File: src/rtl/video_fade_ctrl.sv
// Frame-rate alpha sequencer: steps alpha_o one level per (rate+1) vsync ticks toward a commanded target.
// Optional ping-pong looping is compiled in with `define VIDEO_FADE_LOOP_EN.
module video_fade_ctrl #(
   parameter int unsigned RATE_W  = 8,
   parameter int unsigned LEVEL_W = 3
) (
   input  logic               clk,
   input  logic               reset_i,
   input  logic               vsync_i,
   input  logic               cmd_valid_i,
   output logic               cmd_ready_o,
   input  logic [LEVEL_W-1:0] cmd_target_i,
   input  logic [RATE_W-1:0]  cmd_rate_i,
   input  logic               cmd_loop_i,
   input  logic               abort_i,
   output logic [LEVEL_W-1:0] alpha_o,
   output logic               busy_o,
   output logic               done_o
);

   typedef enum logic {IDLE, RUN} state_t;

   state_t               state_q, state_d;
   logic                 vsync_1;
   logic                 tick;
   logic [LEVEL_W-1:0]   alpha_q, alpha_d, target_q, target_d, alpha_step;
   logic [RATE_W-1:0]    rate_q, rate_d, cnt_q, cnt_d;
   logic                 busy_q, busy_d, done_q, done_d;
`ifdef VIDEO_FADE_LOOP_EN
   logic                 loop_q, loop_d;
   logic [LEVEL_W-1:0]   start_q, start_d;
`else
   logic                 unused_loop;
   assign unused_loop = cmd_loop_i;
`endif

   assign tick        = vsync_i & ~vsync_1;
   assign cmd_ready_o = (state_q == IDLE) & ~abort_i;
   assign alpha_step  = (target_q > alpha_q) ? alpha_q + LEVEL_W'(1) : alpha_q - LEVEL_W'(1);
   assign alpha_o     = alpha_q;
   assign busy_o      = busy_q;
   assign done_o      = done_q;

   always_comb begin
      state_d  = state_q;
      alpha_d  = alpha_q;
      target_d = target_q;
      rate_d   = rate_q;
      cnt_d    = cnt_q;
      busy_d   = busy_q;
      done_d   = 1'b0;
`ifdef VIDEO_FADE_LOOP_EN
      loop_d   = loop_q;
      start_d  = start_q;
`endif
      // abort outranks both a same-cycle tick and a same-cycle command
      if (abort_i) begin
         state_d = IDLE;
         busy_d  = 1'b0;
      end else begin
         case (state_q)
            IDLE: begin
               if (cmd_valid_i) begin
                  target_d = cmd_target_i;
                  rate_d   = cmd_rate_i;
                  cnt_d    = cmd_rate_i;
`ifdef VIDEO_FADE_LOOP_EN
                  loop_d   = cmd_loop_i;
                  start_d  = alpha_q;
`endif
                  if (cmd_target_i == alpha_q) begin
                     done_d = 1'b1;
                  end else begin
                     state_d = RUN;
                     busy_d  = 1'b1;
                  end
               end
            end
            RUN: begin
               if (tick) begin
                  if (cnt_q != '0) begin
                     cnt_d = cnt_q - RATE_W'(1);
                  end else begin
                     alpha_d = alpha_step;
                     cnt_d   = rate_q;
                     if (alpha_step == target_q) begin
                        done_d = 1'b1;
`ifdef VIDEO_FADE_LOOP_EN
                        if (loop_q) begin
                           target_d = start_q;
                           start_d  = target_q;
                        end else begin
                           state_d = IDLE;
                           busy_d  = 1'b0;
                        end
`else
                        state_d = IDLE;
                        busy_d  = 1'b0;
`endif
                     end
                  end
               end
            end
            default: state_d = IDLE;
         endcase
      end
   end

   always_ff @(posedge clk) begin
      if (reset_i) begin
         state_q  <= IDLE;
         vsync_1  <= 1'b0;
         alpha_q  <= '0;
         target_q <= '0;
         rate_q   <= '0;
         cnt_q    <= '0;
         busy_q   <= 1'b0;
         done_q   <= 1'b0;
`ifdef VIDEO_FADE_LOOP_EN
         loop_q   <= 1'b0;
         start_q  <= '0;
`endif
      end else begin
         state_q  <= state_d;
         vsync_1  <= vsync_i;
         alpha_q  <= alpha_d;
         target_q <= target_d;
         rate_q   <= rate_d;
         cnt_q    <= cnt_d;
         busy_q   <= busy_d;
         done_q   <= done_d;
`ifdef VIDEO_FADE_LOOP_EN
         loop_q   <= loop_d;
         start_q  <= start_d;
`endif
      end
   end

endmodule

File: config.mk
export PLATFORM = asap7
export DESIGN_NAME = video_fade_ctrl
export DESIGN_NICKNAME = d
export VERILOG_FILES = /design/src/rtl/video_fade_ctrl.sv
export SDC_FILE = /design/constraint.sdc
export NUM_CORES = 1
export LEC_CHECK = 0
export BUFFER_PORTS_ARGS = -buffer_cell BUFx2_ASAP7_75t_R
export CAP_MARGIN = 20
export CORE_UTILIZATION = 40
export CORNER = BC
export CTS_CLUSTER_SIZE = 25
export DETAILED_ROUTE_END_ITERATION = 6
export GPL_TIMING_DRIVEN = 1
export PLACE_DENSITY = 0.6
export SLEW_MARGIN = 15
export SYNTH_ARGS = -nofsm -noshare
export SYNTH_HDL_FRONTEND = slang
export SYNTH_SLANG_ARGS = --single-unit
File: constraint.sdc
# times in ps, capacitances in fF
create_clock -name clk -period 720 [get_ports clk]
set_clock_uncertainty 10 [all_clocks]
set_input_delay 72 -clock clk [delete_from_list [all_inputs] [get_ports clk]]
set_output_delay 72 -clock clk [all_outputs]
set_load 3 [all_outputs]
File: asap7_excerpts/config.mk
# Some lines of asap7/config.mk
# The design's config.mk overrides what is set with ?=.
export DONT_USE_CELLS          = *x1p*_ASAP7* *xp*_ASAP7*
export DONT_USE_CELLS          += SDF* ICG*
export IO_PLACER_H             ?= M4
export IO_PLACER_V             ?= M5
export PLACE_DENSITY ?= 0.60
export MIN_ROUTING_LAYER       ?= M2
export MIN_CLK_ROUTING_LAYER   ?= M4
export MAX_ROUTING_LAYER       ?= M7
File: asap7_excerpts/tech.lef
# Some lines of asap7/lef/asap7_tech_1x_201209.lef
LAYER M1
  TYPE ROUTING ;
  DIRECTION VERTICAL ;
  PITCH 0.036 ;
  WIDTH 0.018 ;
END M1
LAYER M2
  TYPE ROUTING ;
  DIRECTION HORIZONTAL ;
  WIDTH 0.018 ;
  PITCH 0.045 0.036 ;
END M2
LAYER M3
  TYPE ROUTING ;
  DIRECTION VERTICAL ;
  PITCH 0.036 ;
  WIDTH 0.018 ;
END M3
LAYER M4
  TYPE ROUTING ;
  DIRECTION HORIZONTAL ;
  PITCH 0.048 ;
  WIDTH 0.024 ;
END M4
LAYER M5
  TYPE ROUTING ;
  DIRECTION VERTICAL ;
  PITCH 0.048 ;
  WIDTH 0.024 ;
END M5
LAYER M6
  TYPE ROUTING ;
  DIRECTION HORIZONTAL ;
  PITCH 0.064 ;
  WIDTH 0.032 ;
END M6
LAYER M7
  TYPE ROUTING ;
  DIRECTION VERTICAL ;
  PITCH 0.064 ;
  WIDTH 0.032 ;
  TYPE ROUTING ;
  DIRECTION VERTICAL ;
END M7
# Some lines of asap7/lef/asap7sc7p5t_28_R_1x_220121a.lef
SITE asap7sc7p5t
  CLASS CORE ;
  SIZE 0.054 BY 0.270 ;
END asap7sc7p5t
File: asap7_excerpts/setRC.tcl
# Some lines of asap7/setRC.tcl
# kohm/um and fF/um, for estimates until the routed wires are extracted.
set_layer_rc -layer M2 -resistance 4.62311E-02 -capacitance 1.84542E-01
set_layer_rc -layer M3 -resistance 3.63251E-02 -capacitance 1.53955E-01
set_layer_rc -layer M4 -resistance 2.03083E-02 -capacitance 1.89434E-01
set_layer_rc -layer M5 -resistance 1.93005E-02 -capacitance 1.71593E-01
set_layer_rc -layer M6 -resistance 1.18619E-02 -capacitance 1.76146E-01
set_layer_rc -layer M7 -resistance 1.25311E-02 -capacitance 1.47030E-01
set_wire_rc -signal -resistance 3.23151E-02 -capacitance 1.73323E-01
set_wire_rc -clock -resistance 5.13971E-02 -capacitance 1.44549E-01
File: asap7_excerpts/cells.lib
/* Excerpt of the cell library that the flow read, with its values unchanged. It holds, for a
   selection of cell families, the type with the most total area after synthesis of the first run.
   It also covers part of the worst setup path after layout of the first run. Some of that path's
   arcs have their delay table, with only the index points near the path's slews and loads. Where
   several tables fit an arc's edges, the slowest sets its delay; tables that set no delay on this
   path are left out. All files have the units and conditions of the first. Everything else is left
   out. */
/* asap7/lib/NLDM/asap7sc7p5t_AO_RVT_FF_nldm_211120.lib.gz */
library (asap7sc7p5t_AO_RVT_FF_nldm_211120) {
  delay_model : table_lookup;
  capacitive_load_unit (1,ff);
  leakage_power_unit : "1pW";
  time_unit : "1ps";
  voltage_unit : "1V";
  nom_temperature : 0;
  nom_voltage : 0.77;
  operating_conditions (PVT_0P77V_0C) {
    process : 1;
    temperature : 0;
    voltage : 0.77;
  }
  lu_table_template (delay_template_7x7_x1) {
    variable_1 : input_net_transition;
    variable_2 : total_output_net_capacitance;
  }
  cell (AO21x1_ASAP7_75t_R) {
    area : 0.08748;
    pin (Y) {
      direction : output;
      function : "(A1 * A2) + (B)";
      max_capacitance : 46.08;
      timing () {
        related_pin : "B";
        timing_sense : positive_unate;
        timing_type : combinational;
        when : "(!A1 * A2)";
        cell_rise (delay_template_7x7_x1) {
          index_1 ("5, 10, 20");
          index_2 ("0.72, 1.44, 2.88");
          values ( \
            "10.343, 12.4777, 16.3956", \
            "11.8318, 13.9384, 17.8686", \
            "13.9533, 16.1035, 20.0729" \
          );
        }
      }
    }
    pin (A1) {
      direction : input;
      capacitance : 0.620008;
    }
    pin (A2) {
      direction : input;
      capacitance : 0.634173;
    }
    pin (B) {
      direction : input;
      capacitance : 0.634463;
    }
  }
}
/* asap7/lib/NLDM/asap7sc7p5t_OA_RVT_FF_nldm_211120.lib.gz */
library (asap7sc7p5t_OA_RVT_FF_nldm_211120) {
  cell (OA211x2_ASAP7_75t_R) {
    area : 0.11664;
    leakage_power () {
      value : 109.87;
    }
    pin (Y) {
      direction : output;
      function : "(A1 * B * C) + (A2 * B * C)";
      max_capacitance : 92.16;
    }
    pin (A1) {
      direction : input;
      capacitance : 0.541166;
    }
    pin (A2) {
      direction : input;
      capacitance : 0.570419;
    }
    pin (B) {
      direction : input;
      capacitance : 0.437017;
    }
    pin (C) {
      direction : input;
      capacitance : 0.447261;
    }
  }
}
/* asap7/lib/NLDM/asap7sc7p5t_SIMPLE_RVT_FF_nldm_211120.lib.gz */
library (asap7sc7p5t_SIMPLE_RVT_FF_nldm_250407) {
  lu_table_template (delay_template_7x7) {
    variable_1 : input_net_transition;
    variable_2 : total_output_net_capacitance;
  }
  cell (AND3x1_ASAP7_75t_R) {
    area : 0.08748;
    pin (Y) {
      direction : output;
      function : "(A * B * C)";
      max_capacitance : 46.08;
      timing () {
        related_pin : "B";
        timing_sense : positive_unate;
        timing_type : combinational;
        cell_rise (delay_template_7x7) {
          index_1 ("10, 20, 40");
          index_2 ("1.44, 2.88, 5.76");
          values ( \
            "20.3156, 24.7689, 32.771", \
            "22.1907, 26.653, 34.652", \
            "24.9614, 29.5257, 37.6974" \
          );
        }
      }
    }
    pin (A) {
      direction : input;
      capacitance : 0.653322;
    }
    pin (B) {
      direction : input;
      capacitance : 0.612447;
    }
    pin (C) {
      direction : input;
      capacitance : 0.645417;
    }
  }
  cell (FAx1_ASAP7_75t_R) {
    area : 0.20412;
    pin (CON) {
      direction : output;
      function : "(!A * !B) + (!A * !CI) + (!B * !CI)";
      max_capacitance : 46.08;
    }
    pin (SN) {
      direction : output;
      function : "(A * B * !CI) + (A * !B * CI) + (!A * B * CI) + (!A * !B * !CI)";
      max_capacitance : 46.08;
      timing () {
        related_pin : "CON";
        timing_sense : negative_unate;
        timing_type : combinational_rise;
        when : "(!A * !B * CI)";
        cell_rise (delay_template_7x7) {
          index_1 ("20, 40");
          index_2 ("1.44, 2.88");
          values ( \
            "16.15, 21.8342", \
            "21.0538, 28.2091" \
          );
        }
      }
    }
    pin (A) {
      direction : input;
      capacitance : 2.04328;
    }
    pin (B) {
      direction : input;
      capacitance : 2.24198;
    }
    pin (CI) {
      direction : input;
      capacitance : 1.65129;
    }
  }
  cell (NAND2x1_ASAP7_75t_R) {
    area : 0.08748;
    cell_leakage_power : 73.0228;
    leakage_power () {
      value : 73.0228;
    }
    pin (Y) {
      direction : output;
      function : "(!A) + (!B)";
      max_capacitance : 46.08;
      timing () {
        related_pin : "B";
        timing_sense : negative_unate;
        timing_type : combinational;
        cell_rise (delay_template_7x7) {
          index_1 ("10, 20, 40, 80");
          index_2 ("1.44, 2.88, 5.76");
          values ( \
            "9.91639, 13.8902, 21.6295", \
            "12.84, 17.2648, 25.0184", \
            "16.99, 22.7989, 31.8865", \
            "23.0692, 30.6842, 42.7136" \
          );
        }
      }
    }
    pin (A) {
      direction : input;
      capacitance : 1.07898;
    }
    pin (B) {
      direction : input;
      capacitance : 1.08055;
    }
  }
  cell (XNOR2x2_ASAP7_75t_R) {
    area : 0.16038;
    cell_leakage_power : 154.365;
    leakage_power () {
      value : 154.365;
    }
    pin (Y) {
      direction : output;
      function : "(A * B) + (!A * !B)";
      max_capacitance : 92.16;
    }
    pin (A) {
      direction : input;
      capacitance : 1.08224;
    }
    pin (B) {
      direction : input;
      capacitance : 1.01434;
    }
  }
}
/* asap7/lib/NLDM/asap7sc7p5t_SEQ_RVT_FF_nldm_220123.lib */
library (asap7sc7p5t_SEQ_RVT_FF_nldm_220123) {
  lu_table_template (delay_template_7x7) {
    variable_1 : input_net_transition;
    variable_2 : total_output_net_capacitance;
  }
  cell (DFFHQNx1_ASAP7_75t_R) {
    area : 0.2916;
    leakage_power () {
      value : 150.698;
    }
    pin (QN) {
      direction : output;
      function : "IQN";
      max_capacitance : 46.08;
      timing () {
        related_pin : "CLK";
        timing_sense : non_unate;
        timing_type : rising_edge;
        cell_rise (delay_template_7x7) {
          index_1 ("10, 20, 40, 80");
          index_2 ("2.88, 5.76, 11.52");
          values ( \
            "44.0722, 53.2093, 69.1807", \
            "46.6707, 55.7888, 71.7458", \
            "50.3807, 59.4977, 75.4545", \
            "55.2055, 64.3239, 80.2705" \
          );
        }
      }
    }
    pin (CLK) {
      direction : input;
      capacitance : 0.52201;
    }
    pin (D) {
      direction : input;
      capacitance : 0.62135;
    }
    ff (IQN,IQNN) {
      clocked_on : "CLK";
      next_state : "!D";
    }
  }
}
[The excerpt's cells in the synthesized netlist of the first run]
Instances and area
  DFFHQNx1: number 26, area of all instances 7.582 um2
  NAND2x1: number 24, area of all instances 2.100 um2
  OA211x2: number 16, area of all instances 1.866 um2
  XNOR2x2: number 6, area of all instances 0.962 um2
  AND3x1: number 10, area of all instances 0.875 um2
  AO21x1: number 9, area of all instances 0.787 um2
  FAx1: number 1, area of all instances 0.204 um2
  types not in the excerpt (26): number 97, area of all instances 9.944 um2
  total: number 189, area of all instances 24.319 um2

[Cell delays on the worst setup path of the routed design of the first run]
With extracted wires. A load is pins plus wire; the timer also models wire resistance, so a delay can differ from the table's value at that load.
Launch
  path kind: flip-flop to flip-flop
  launch clock arrival: 36.8 ps
Arc by arc
  DFFHQNx1: pins CLK to QN, edges rise to rise, wire delay to the input 0.0 ps, input transition 32.7 ps, load capacitance 7.53 fF, arc delay 62.7 ps, arrival at the output 99.5 ps
  INVx1: pins A to Y, edges rise to fall, wire delay to the input 0.7 ps, input transition 53.8 ps, load capacitance 3.22 fF, arc delay 21.6 ps, arrival at the output 121.8 ps
  NAND2x1: pins B to Y, edges fall to rise, wire delay to the input 0.2 ps, input transition 28.1 ps, load capacitance 1.49 fF, arc delay 14.6 ps, arrival at the output 136.7 ps
  AND3x1: pins A to Y, edges rise to rise, wire delay to the input 0.1 ps, input transition 20.5 ps, load capacitance 0.72 fF, arc delay 19.9 ps, arrival at the output 156.7 ps
  AO21x1: pins B to Y, edges rise to rise, wire delay to the input 0.1 ps, input transition 9.2 ps, load capacitance 2.07 fF, arc delay 15.3 ps, arrival at the output 172.1 ps
  FAx1: pins CI to CON, edges rise to fall, wire delay to the input 0.3 ps, input transition 16.4 ps, load capacitance 2.29 fF, arc delay 20.8 ps, arrival at the output 193.2 ps
  FAx1: pins CON to SN, edges fall to rise, wire delay to the input 0.0 ps, input transition 38.7 ps, load capacitance 1.81 fF, arc delay 22.5 ps, arrival at the output 215.7 ps
  XOR2x2: pins B to Y, edges rise to rise, wire delay to the input 0.2 ps, input transition 48.4 ps, load capacitance 2.49 fF, arc delay 36.0 ps, arrival at the output 251.9 ps
  AND3x1: pins B to Y, edges rise to rise, wire delay to the input 0.1 ps, input transition 12.7 ps, load capacitance 1.85 fF, arc delay 22.0 ps, arrival at the output 274.0 ps
  AND3x1: pins C to Y, edges rise to rise, wire delay to the input 0.1 ps, input transition 16.2 ps, load capacitance 2.67 fF, arc delay 24.8 ps, arrival at the output 298.9 ps
  OA31x2: pins A1 to Y, edges rise to rise, wire delay to the input 0.2 ps, input transition 21.0 ps, load capacitance 0.66 fF, arc delay 24.1 ps, arrival at the output 323.2 ps
End of the path
  arrival: 323.3 ps
  data required time: 742.3 ps
  setup slack: 419.0 ps

==> results.json, run 1 <==
{
  "status": "completed",
  "fp.dieW_um": 9.80,
  "gp_congestion": 0.524,
  "power_density_nw_per_um2": 4590,
  "ir_drop_uv": 924,
  "clock-sinks": 26,
  "cts_buffers": 3,
  "holdCritPathClass": "primary input to flip-flop",
  "yosys_warnings": 1,
  "path_cells": "INVx1, NAND2x1, AND3x1, AO21x1, FAx1, XOR2x2, AND3x1, AND3x1, OA31x2",
  "fin_crit_sh_pct": 41.8,
  "hold_violations": 0,
  "clkSlewWorstSetupHoldPaths_ps": 37,
  "core-area_sq_um": 58.4,
  "cp_num_buf_inv": 1,
  "row_count": 28,
  "crit_family": "simple AND/OR/NAND/NOR gates",
  "seq_area_frac_synth_pct": 31.2,
  "p_leak_uw": 0.0164,
  "io_buffers": 21,
  "initial_core_util_pct": 41.7,
  "cts_resized": 0,
  "cp_num_cells": 9,
  "cap_violations": 0,
  "grt_max_degree": 23,
  "synth_area_leaders": "DFFHQNx1 31%, NAND2x1 8.6%, OA211x2 7.7%, XNOR2x2 4.0%, INVx1 3.8%",
  "worst_setup_path_start_kind": "flip-flop",
  "synthCells": 189,
  "setup_viol": 0,
  "synth_nets": 207,
  "fmax_ghz": 3.32,
  "cts_tree": "done",
  "worst_setup_path_end_kind": "flip-flop",
  "hold_depth": 2,
  "worst_ep_required_time_ps": 742,
  "r2r_start": "alpha_o[1]",
  "vias": 1727,
  "grt.total_usage_pct": 5.79,
  "postCtsSetupBuffers": 0,
  "yosys.area.top_type": "DFFHQNx1",
  "avgSynthCellArea_sq_um": 0.129,
  "setup_tns_ps": 0,
  "grt_pass1_wl_um": 742,
  "fin_ws_ps": 419,
  "clockRootBuffer": "BUFx2",
  "clk_latency_ps": 39,
  "cts_hold_buf": 0,
  "hpwlAfterDp_um": 328,
  "critPathLaunch": "alpha_o[1]",
  "wl_per_cell_um": 1.70,
  "period_minus_slack_ps": 301,
  "max_slew.worst_pin.slew_ps": 137,
  "netlist-cell-type-count": 33,
  "wl_m4_um": 22,
  "vias_per_cell": 6.62,
  "fin_nets": 224,
  "finalWirelength_um": 443,
  "slowest_delay_ps": 63,
  "drt-pass1-iter-count": 3,
  "min_from": "reset_i",
  "synth.top_cell.area_share_pct": 31.2,
  "htreeDepth": 1,
  "ant_nets": 0,
  "n_antenna_cell": 0,
  "drt_iter0_drc": 42,
  "drv_slew": 0,
  "ctsLongestPathBuffers": 2,
  "area_growth_pct": 11.2,
  "cp.arrival_ps": 323,
  "syn_area_sq_um": 24.3,
  "drive_gt1_share_pct": 38.5,
  "remaining_drc_errors": 0,
  "grt_pass1_vias": 1691,
  "crit_top_cell": "AND3x1",
  "boundaryPins": 23,
  "n_fill_cell": 317,
  "die_h_um": 9.80,
  "worstPathMaxFanout": 7,
  "rsz0062_at_grt": "false",
  "max-slew-margin-rel_pct": 57.1,
  "crit_slowest_cell": "DFFHQNx1",
  "m3WireLength_um": 205,
  "r2r_cells": 9,
  "die-area_sq_um": 96.0,
  "criticalPathCategory": "flip-flop to flip-flop",
  "place_ws_ps": 420,
  "grt-ovfl-total": 0,
  "wl_m2_um": 199,
  "ys_seq_elements": 26
}
==> layout by cell type (no fill, tap or decap), drive strengths merged, types with 8 or more instances in the layout <==
master,netlist,final
AO21,9,9
BUF,9,24
AND3,10,10
OR3,8,8
OA211,16,16
NAND2,25,25
DFFHQN,26,26
AND2,10,10
INV,21,22
==> cells in the mapped netlist <==
library cell	number
AO22x1	1
BUFx2	7
XOR2x2	4
OAI21x1	4
AND4x2	3
AO221x1	1
AND4x1	3
AOI211x1	2
AO32x1	2
DFFHQNx1	26
XNOR2x2	6
AND2x2	10
OA31x2	4
AO21x1	9
AO31x2	1
INVx1	21
OA21x2	6
BUFx6f	1
AND5x2	2
NAND2x1	24
AOI22x1	2
OR3x1	8
NOR3x1	1
AOI21x1	2
OR2x2	1
FAx1	1
OR4x1	1
NOR2x1	6
NAND2x2	1
OA211x2	16
AND3x1	10
BUFx3	1
AND5x1	2
==> through the flow <==
stage | instances | utilization [%] | hold WS [ps] | instance area (sq um) | power (uW)
floorplan | 189 | - | 33.2 | 24.3 | 96.6
global placement | 257 | 45.8 | 35.2 | 26.7 | 101
detailed placement | 257 | 45.8 | 35.3 | 26.7 | 101
CTS | 261 | 46.3 | 33.1 | 27.0 | 125
global route | 261 | 46.3 | 32.2 | 27.0 | 128
finish | 261 | 46.3 | 33.1 | 27.0 | 124
==> worst paths after layout <==
path	end	slack [ps]
hold reg to reg	rate_q[3]	38
setup / recovery	done_o	419
hold / removal	cnt_q[7]	33
setup reg to reg	done_o	419
==> logic make-up (layout without fill, tap and decap cells) <==
group	after synthesis	in the layout	synth area share, %
xor gates and xnor gates	10	10	6.59
AOI/OAI and AO/OA	50	50	25.6
DFF	26	26	31.2
buffers and inverters	30	46	6.83
and+or+nand+nor	72	72	29.0
adders and majority gates	1	1	0.839
==> sequential cells by signal, summed over array words and instances (netlist names) <==
| register | flops |
|---|---|
| rate_q | 8 |
| done_o | 1 |
| vsync_1 | 1 |
| alpha_o | 3 |
| state_q | 1 |
| cnt_q | 8 |
| target_q | 3 |
| busy_o | 1 |
==> power breakdown <==
group / switching [uW] / internal [uW]
sequential: 4.71 / 58.4
combinational: 16.5 / 19.6
clock: 18.2 / 6.59
==> metal layers <==
metal  vias up  share of wire, %  global-route usage, %
M7           -                 0                      0
M6           0                 0                      0
M5           0               3.4                   1.97
M4          16               5.0                   1.21
M3          62                46                   11.2
M2         956                45                   13.7
M1         693                 -                      -
==> cell type report <==
type	instances	area [sq um]	share of cell area (%)
repair buffers	21	1.53	5.66
clock buffers	3	0.219	0.809
flip-flops and latches	26	7.58	28.0
inverters	21	0.919	3.40
well taps	56	1.63	6.04
clock inverters	1	0.0729	0.270
multi-input cells	133	15.1	55.8
Note: power is estimated with default switching activity, not from simulation.
==> run 2, diff against run 1 <==
--- a/config.mk
+++ b/config.mk
@@ -12,7 +12,7 @@
 export CTS_CLUSTER_SIZE = 25
 export DETAILED_ROUTE_END_ITERATION = 6
 export GPL_TIMING_DRIVEN = 1
-export PLACE_DENSITY = 0.6
+export PLACE_DENSITY = 0.62
 export SLEW_MARGIN = 15
 export SYNTH_ARGS = -nofsm -noshare
 export SYNTH_HDL_FRONTEND = slang
==> constraint.sdc (replaced) <==
# times in ps, capacitances in fF
create_clock -name clk -period 260 [get_ports clk]
set_clock_uncertainty 10 [all_clocks]
set_input_delay 26 -clock clk [delete_from_list [all_inputs] [get_ports clk]]
set_output_delay 26 -clock clk [all_outputs]
set_load 3 [all_outputs]
==> run 2 against run 1 <==
  * The flow now finishes with violations (setup timing)
  * Clock-buffer cell count rose by 1
  * Via count rose by 3.8%
  * Total power rose to 2.9 times the previous value
  * Flip-flop and latch count did not move
  * Utilization rose by 4.8 points
  * Fmax rose by 13%
  * Die area did not move
  * Design area rose by 10%
  * Critical path depth did not move
  * Wire length rose by 4.1%
  * Sequential share of layout area fell by 2.4 points
  * Largest power group unchanged
==> results.json, run 2 (synthesis results as in run 1) <==
{
  "clk_latency_ps": 38,
  "hold_violations": 0,
  "drt-pass1-iter-count": 2,
  "worst_ep_required_time_ps": 283,
  "p_int_uw": 251,
  "finalWirelength_um": 461,
  "pwr-share-clk_pct": 20.4,
  "fin_crit_sh_pct": 103,
  "violations": "setup timing",
  "rsz0062_at_grt": "true",
  "crit_top_cell": "AND3x1",
  "die_h_um": 9.80,
  "wl_per_cell_um": 1.58,
  "instances_no_fill": 292,
  "grt-ovfl-total": 0,
  "path_cells": "INVx2, AO22x2, AND3x1, AO21x1, FAx1, XOR2x2, AND3x1, AND3x2, OA31x2",
  "drt_iter0_drc": 25,
  "setup_viol": 2,
  "p_seq_share_pct": 47.5,
  "period_minus_slack_ps": 267,
  "clock-sinks": 26,
  "hpwlAfterDp_um": 336,
  "max_slew.worst_pin.slew_ps": 92.8,
  "fin_total_pwr_uw": 362,
  "crit_slowest_cell": "DFFHQNx2",
  "drive_gt1_share_pct": 50.4,
  "top_regs": "cnt_q (8), rate_q (8)",
  "dp.cells": 274,
  "fp.dieW_um": 9.80,
  "utilization_pct": 51.1,
  "status": "finished with violations",
  "holdCritPathClass": "primary input to flip-flop",
  "slowest_delay_ps": 54,
  "clkSlewWorstSetupHoldPaths_ps": 34,
  "initial_core_util_pct": 41.7,
  "worst_setup_path_end_kind": "flip-flop",
  "cts_buffers": 3,
  "grt_max_degree": 21,
  "power.switching_uw": 110,
  "grt.total_usage_pct": 6.11,
  "clockRootBuffer": "BUFx2",
  "switching_share_pct": 30.5,
  "row_count": 28,
  "vias_per_cell": 6.14,
  "grt_pass1_wl_um": 770,
  "htreeDepth": 1,
  "ant_nets": 0,
  "layout_common_cells": "36 x BUFx2, 24 x NAND2x1, 22 x DFFHQNx1, 18 x INVx1, 18 x BUFx3",
  "remaining_drc_errors": 0,
  "hold_depth": 3,
  "drv_slew": 0,
  "fin_ws_ps": -6.72,
  "multi_input_comb_area_sq_um": 15.1,
  "cap_violations": 0,
  "wl_m2_um": 202,
  "p_leak_uw": 0.0195,
  "core-area_sq_um": 58.4,
  "fmax_ghz": 3.75,
  "place_ws_ps": -10.8,
  "power_density_nw_per_um2": 12100,
  "seqCellArea_sq_um": 7.64,
  "fin_nets": 255,
  "grt_pass1_vias": 1728,
  "max-slew-margin-rel_pct": 71.0,
  "cts_tree": "done",
  "m3WireLength_um": 222,
  "criticalPathCategory": "flip-flop to flip-flop",
  "die-area_sq_um": 96.0,
  "io_buffers": 21,
  "p_comb_share_pct": 32.1,
  "worst_setup_path_start_kind": "flip-flop",
  "n_fill_cell": 334,
  "vias": 1792,
  "area_growth_pct": 22.6,
  "ctsLongestPathBuffers": 2,
  "worstPathMaxFanout": 4,
  "wl_m4_um": 24,
  "ir_drop_uv": 3320,
  "n_antenna_cell": 0,
  "gp_congestion": 0.514,
  "cp.arrival_ps": 290,
  "boundaryPins": 23,
  "final_common_cell": "BUFx2",
  "r2r_cells": 9
}
[run 2: final timing paths]
path | from | to | slack, ps
hold / removal | reset_i | cnt_q[7] | 2
setup reg to reg | target_q[1] | done_o | -7
setup / recovery | target_q[1] | done_o | -7
hold reg to reg | rate_q[3] | rate_q[3] | 37
[run 2: layout make-up]
class,instances,share of cell area [%]
multi-input cells,133,50.7
flip-flops and latches,26,25.6
repair buffers,52,13.8
well taps,56,5.48
inverters,21,3.28
clock buffers,4,1.12
[run 2: timing repair]
action / 4_1_cts / 5_1_grt
setup buffers: 3 / 0
setup endpoints to repair: 1 / 3
hold buffers: 12 / 0
gates resized for setup: 1 / 0
pin swaps: 3 / 3
endpoints found under the hold margin: 14 / 0
[run 2: routing by layer]
metal	part of all wire, %	track usage (%)	vias up
M6	0	0	0
M1	-	-	755
M3	48	12.1	66
M7	0	0	-
M5	2.6	1.75	0
M4	5.2	1.47	13
M2	44	14.3	958
[run 2: power groups by stage]
| stage | clock network [uW] | logic (uW) | registers (uW) |
|---|---|---|---|
| 2_1_floorplan | 0 | 91.6 | 177 |
| 3_3_place_gp | 0 | 111 | 177 |
| 3_5_place_dp | 0 | 112 | 177 |
| 4_1_cts | 74.7 | 117 | 172 |
| 5_1_grt | 77.4 | 121 | 173 |
| 6_report | 73.8 | 116 | 172 |
[run 2: through the flow]
stage                     hold slack, ps  cell area, sq um  setup TNS, ps
after floorplan                     19.0              24.5          -17.9
after global placement              33.4              28.4          -8.20
after detailed placement            33.5              28.4          -10.8
after CTS                           1.04              29.9          -16.3
after global routing                2.17              29.8          -25.3
final                               2.01              29.8          -9.98
[run 2: worst max-delay path: cells and delay by family, from the launching register on]
kind                     cells  cell delay, ps
AO/OA/AOI/OAI                3              52
XOR/XNOR                     1              32
adder cells (fa/ha/maj)      1              42
buffers and inverters        1               9
flip-flops                   1              54
AND/OR/NAND/NOR              3              61
==> run 3, diff against run 2 <==
--- a/config.mk
+++ b/config.mk
@@ -7,12 +7,12 @@
 export LEC_CHECK = 0
 export BUFFER_PORTS_ARGS = -buffer_cell BUFx2_ASAP7_75t_R
 export CAP_MARGIN = 20
-export CORE_UTILIZATION = 40
+export CORE_UTILIZATION = 30
 export CORNER = BC
 export CTS_CLUSTER_SIZE = 25
 export DETAILED_ROUTE_END_ITERATION = 6
 export GPL_TIMING_DRIVEN = 1
-export PLACE_DENSITY = 0.62
+export PLACE_DENSITY = 0.5
 export SLEW_MARGIN = 15
 export SYNTH_ARGS = -nofsm -noshare
 export SYNTH_HDL_FRONTEND = slang
==> run 3 against run 2 <==
  * The flow still finishes with violations (setup timing)
  * Global-route usage fell by 0.75 points
  * Total power shrank 0.38%
  * First-iteration DRC count rose by 20%
  * Critical path depth stayed put
  * Via count is 3.6% higher
  * Die area rose by 26%
  * Fmax is essentially flat
  * Worst hold slack gained 0.39 ps
  * Flip-flop and latch count did not move
  * Non-clock buffer count up 4
  * Final cell count is 4.8% higher
  * Critical path type unchanged
  * Critical endpoint unchanged
  * Largest cell class unchanged
  * Largest power group unchanged
==> results.json, run 3 (synthesis results as in run 1) <==
{
  "setup_viol": 2,
  "max_slew.worst_pin.slew_ps": 93.9,
  "max-slew-margin-rel_pct": 70.6,
  "wl_per_cell_um": 1.65,
  "drt-pass1-iter-count": 6,
  "criticalPathCategory": "flip-flop to flip-flop",
  "fp.dieW_um": 11.0,
  "die_h_um": 11.0,
  "grt_pass1_vias": 1745,
  "clk_latency_ps": 39,
  "period_minus_slack_ps": 267,
  "holdCritPathClass": "primary input to flip-flop",
  "cp.arrival_ps": 290,
  "die-area_sq_um": 121,
  "ant_nets": 0,
  "fin_crit_sh_pct": 103,
  "drt_iter0_drc": 30,
  "vias_per_cell": 6.07,
  "grt-ovfl-total": 0,
  "io_buffers": 21,
  "vias": 1856,
  "grt_pass1_wl_um": 836,
  "final_common_cell": "BUFx2",
  "status": "finished with violations",
  "initial_core_util_pct": 30.4,
  "hold_violations": 0,
  "hpwlAfterDp_um": 359,
  "grt_max_degree": 23,
  "fin_ws_ps": -6.63,
  "setup_tns_ps": -10.5,
  "worst_ep_required_time_ps": 284,
  "n_antenna_cell": 0,
  "worst_setup_path_end_kind": "flip-flop",
  "cap_violations": 0,
  "ir_drop_uv": 2480,
  "clockRootBuffer": "BUFx2",
  "ctsLongestPathBuffers": 2,
  "worst_setup_path_start_kind": "flip-flop",
  "layout_common_cells": "39 x BUFx2, 24 x NAND2x1, 22 x DFFHQNx1, 20 x BUFx3, 18 x INVx1",
  "worstPathMaxFanout": 4,
  "drive_gt1_share_pct": 51.2,
  "fmax_ghz": 3.75,
  "violations": "setup timing",
  "clock-sinks": 26,
  "p_leak_uw": 0.0195,
  "area_growth_pct": 24.6,
  "core-area_sq_um": 79.9,
  "boundaryPins": 23,
  "grt.total_usage_pct": 5.36,
  "finalWirelength_um": 506,
  "drv_slew": 0,
  "gp_congestion": 0.527,
  "rsz0062_at_grt": "true",
  "htreeDepth": 1,
  "top_regs": "cnt_q (8), rate_q (8)",
  "row_count": 33,
  "fin_nets": 259,
  "remaining_drc_errors": 0,
  "cts_tree": "done",
  "utilization_pct": 38.0,
  "clkSlewWorstSetupHoldPaths_ps": 36,
  "cts_buffers": 3,
  "power_density_nw_per_um2": 11900
}
[run 3: cell count changes in the layout (fill, tap and decap cells not counted), sizes merged]
cell  before  now
BUF       56   59
INV       21   22
[run 3: cell type report]
cell class / count / area, sq um
fillers: 413 / 49.6
clock buffers: 3 / 0.219
repair buffers: 56 / 4.37
multi-input cells: 133 / 15.1
clock inverters: 1 / 0.0729
flip-flops and latches: 26 / 7.64
well taps: 66 / 1.92
inverters: 21 / 0.977
[run 3: critical path: stages, from the launching register on]
cell and delay [ps]:
DFFHQNx2 54, INVx2 9, AO22x2 17, AND3x1 17, AO21x1 16, FAx1 42
XOR2x2 33, AND3x1 21, AND3x2 23, OA31x2 19
[run 3: metrics by stage]
step                      power (uW)  instances  instance area (sq um)  setup slack [ps]  hold WS (ps)
after floorplan                  268        189                   24.5             -15.1          19.0
after global placement           289        283                   28.6             -8.86          33.5
after detailed placement         289        283                   28.6             -11.4          33.7
after CTS                        363        304                   30.1             -6.46          1.70
after global routing             373        306                   30.3             -13.3          1.36
final                            360        306                   30.3             -6.63          2.40
[run 3: metal layers]
metal / routed length [um] / share of wire (%) / vias to the layer above / GRT usage [%]
M5: 10 / 2.0 / 0 / 1.48
M2: 234 / 46 / 1013 / 13.7
M1: - / - / 763 / -
M4: 26 / 5.1 / 13 / 1.06
M7: 0 / 0 / - / 0
M6: 0 / 0 / 0 / 0
M3: 235 / 46 / 67 / 9.88
[run 3: path summary, 6_finish.rpt]
check	cells after the start	to	start	slack, ps
max	9	done_o	target_q[1]	-7
min	3	vsync_1	vsync_i	2
max reg2reg	9	done_o	target_q[1]	-7
min reg2reg	2	rate_q[3]	rate_q[3]	37
[run 3: timing repair]
item                                    in CTS  in global routing
hold buffers                                15                  0
setup buffers                                2                  2
endpoints found under the setup margin       1                  3
pin swaps                                    2                  3
endpoints found under the hold margin       18                  0
cloned                                       0                  0
gates resized for setup                      1                  0
[run 3: where the power goes]
| part | total, uW | switching [uW] | internal, uW |
|---|---|---|---|
| clock network | 70.3 | 51.9 | 18.3 |
| registers | 172 | 10.1 | 162 |
| logic | 118 | 52.5 | 65.4 |
| total | 360 | 114 | 246 |
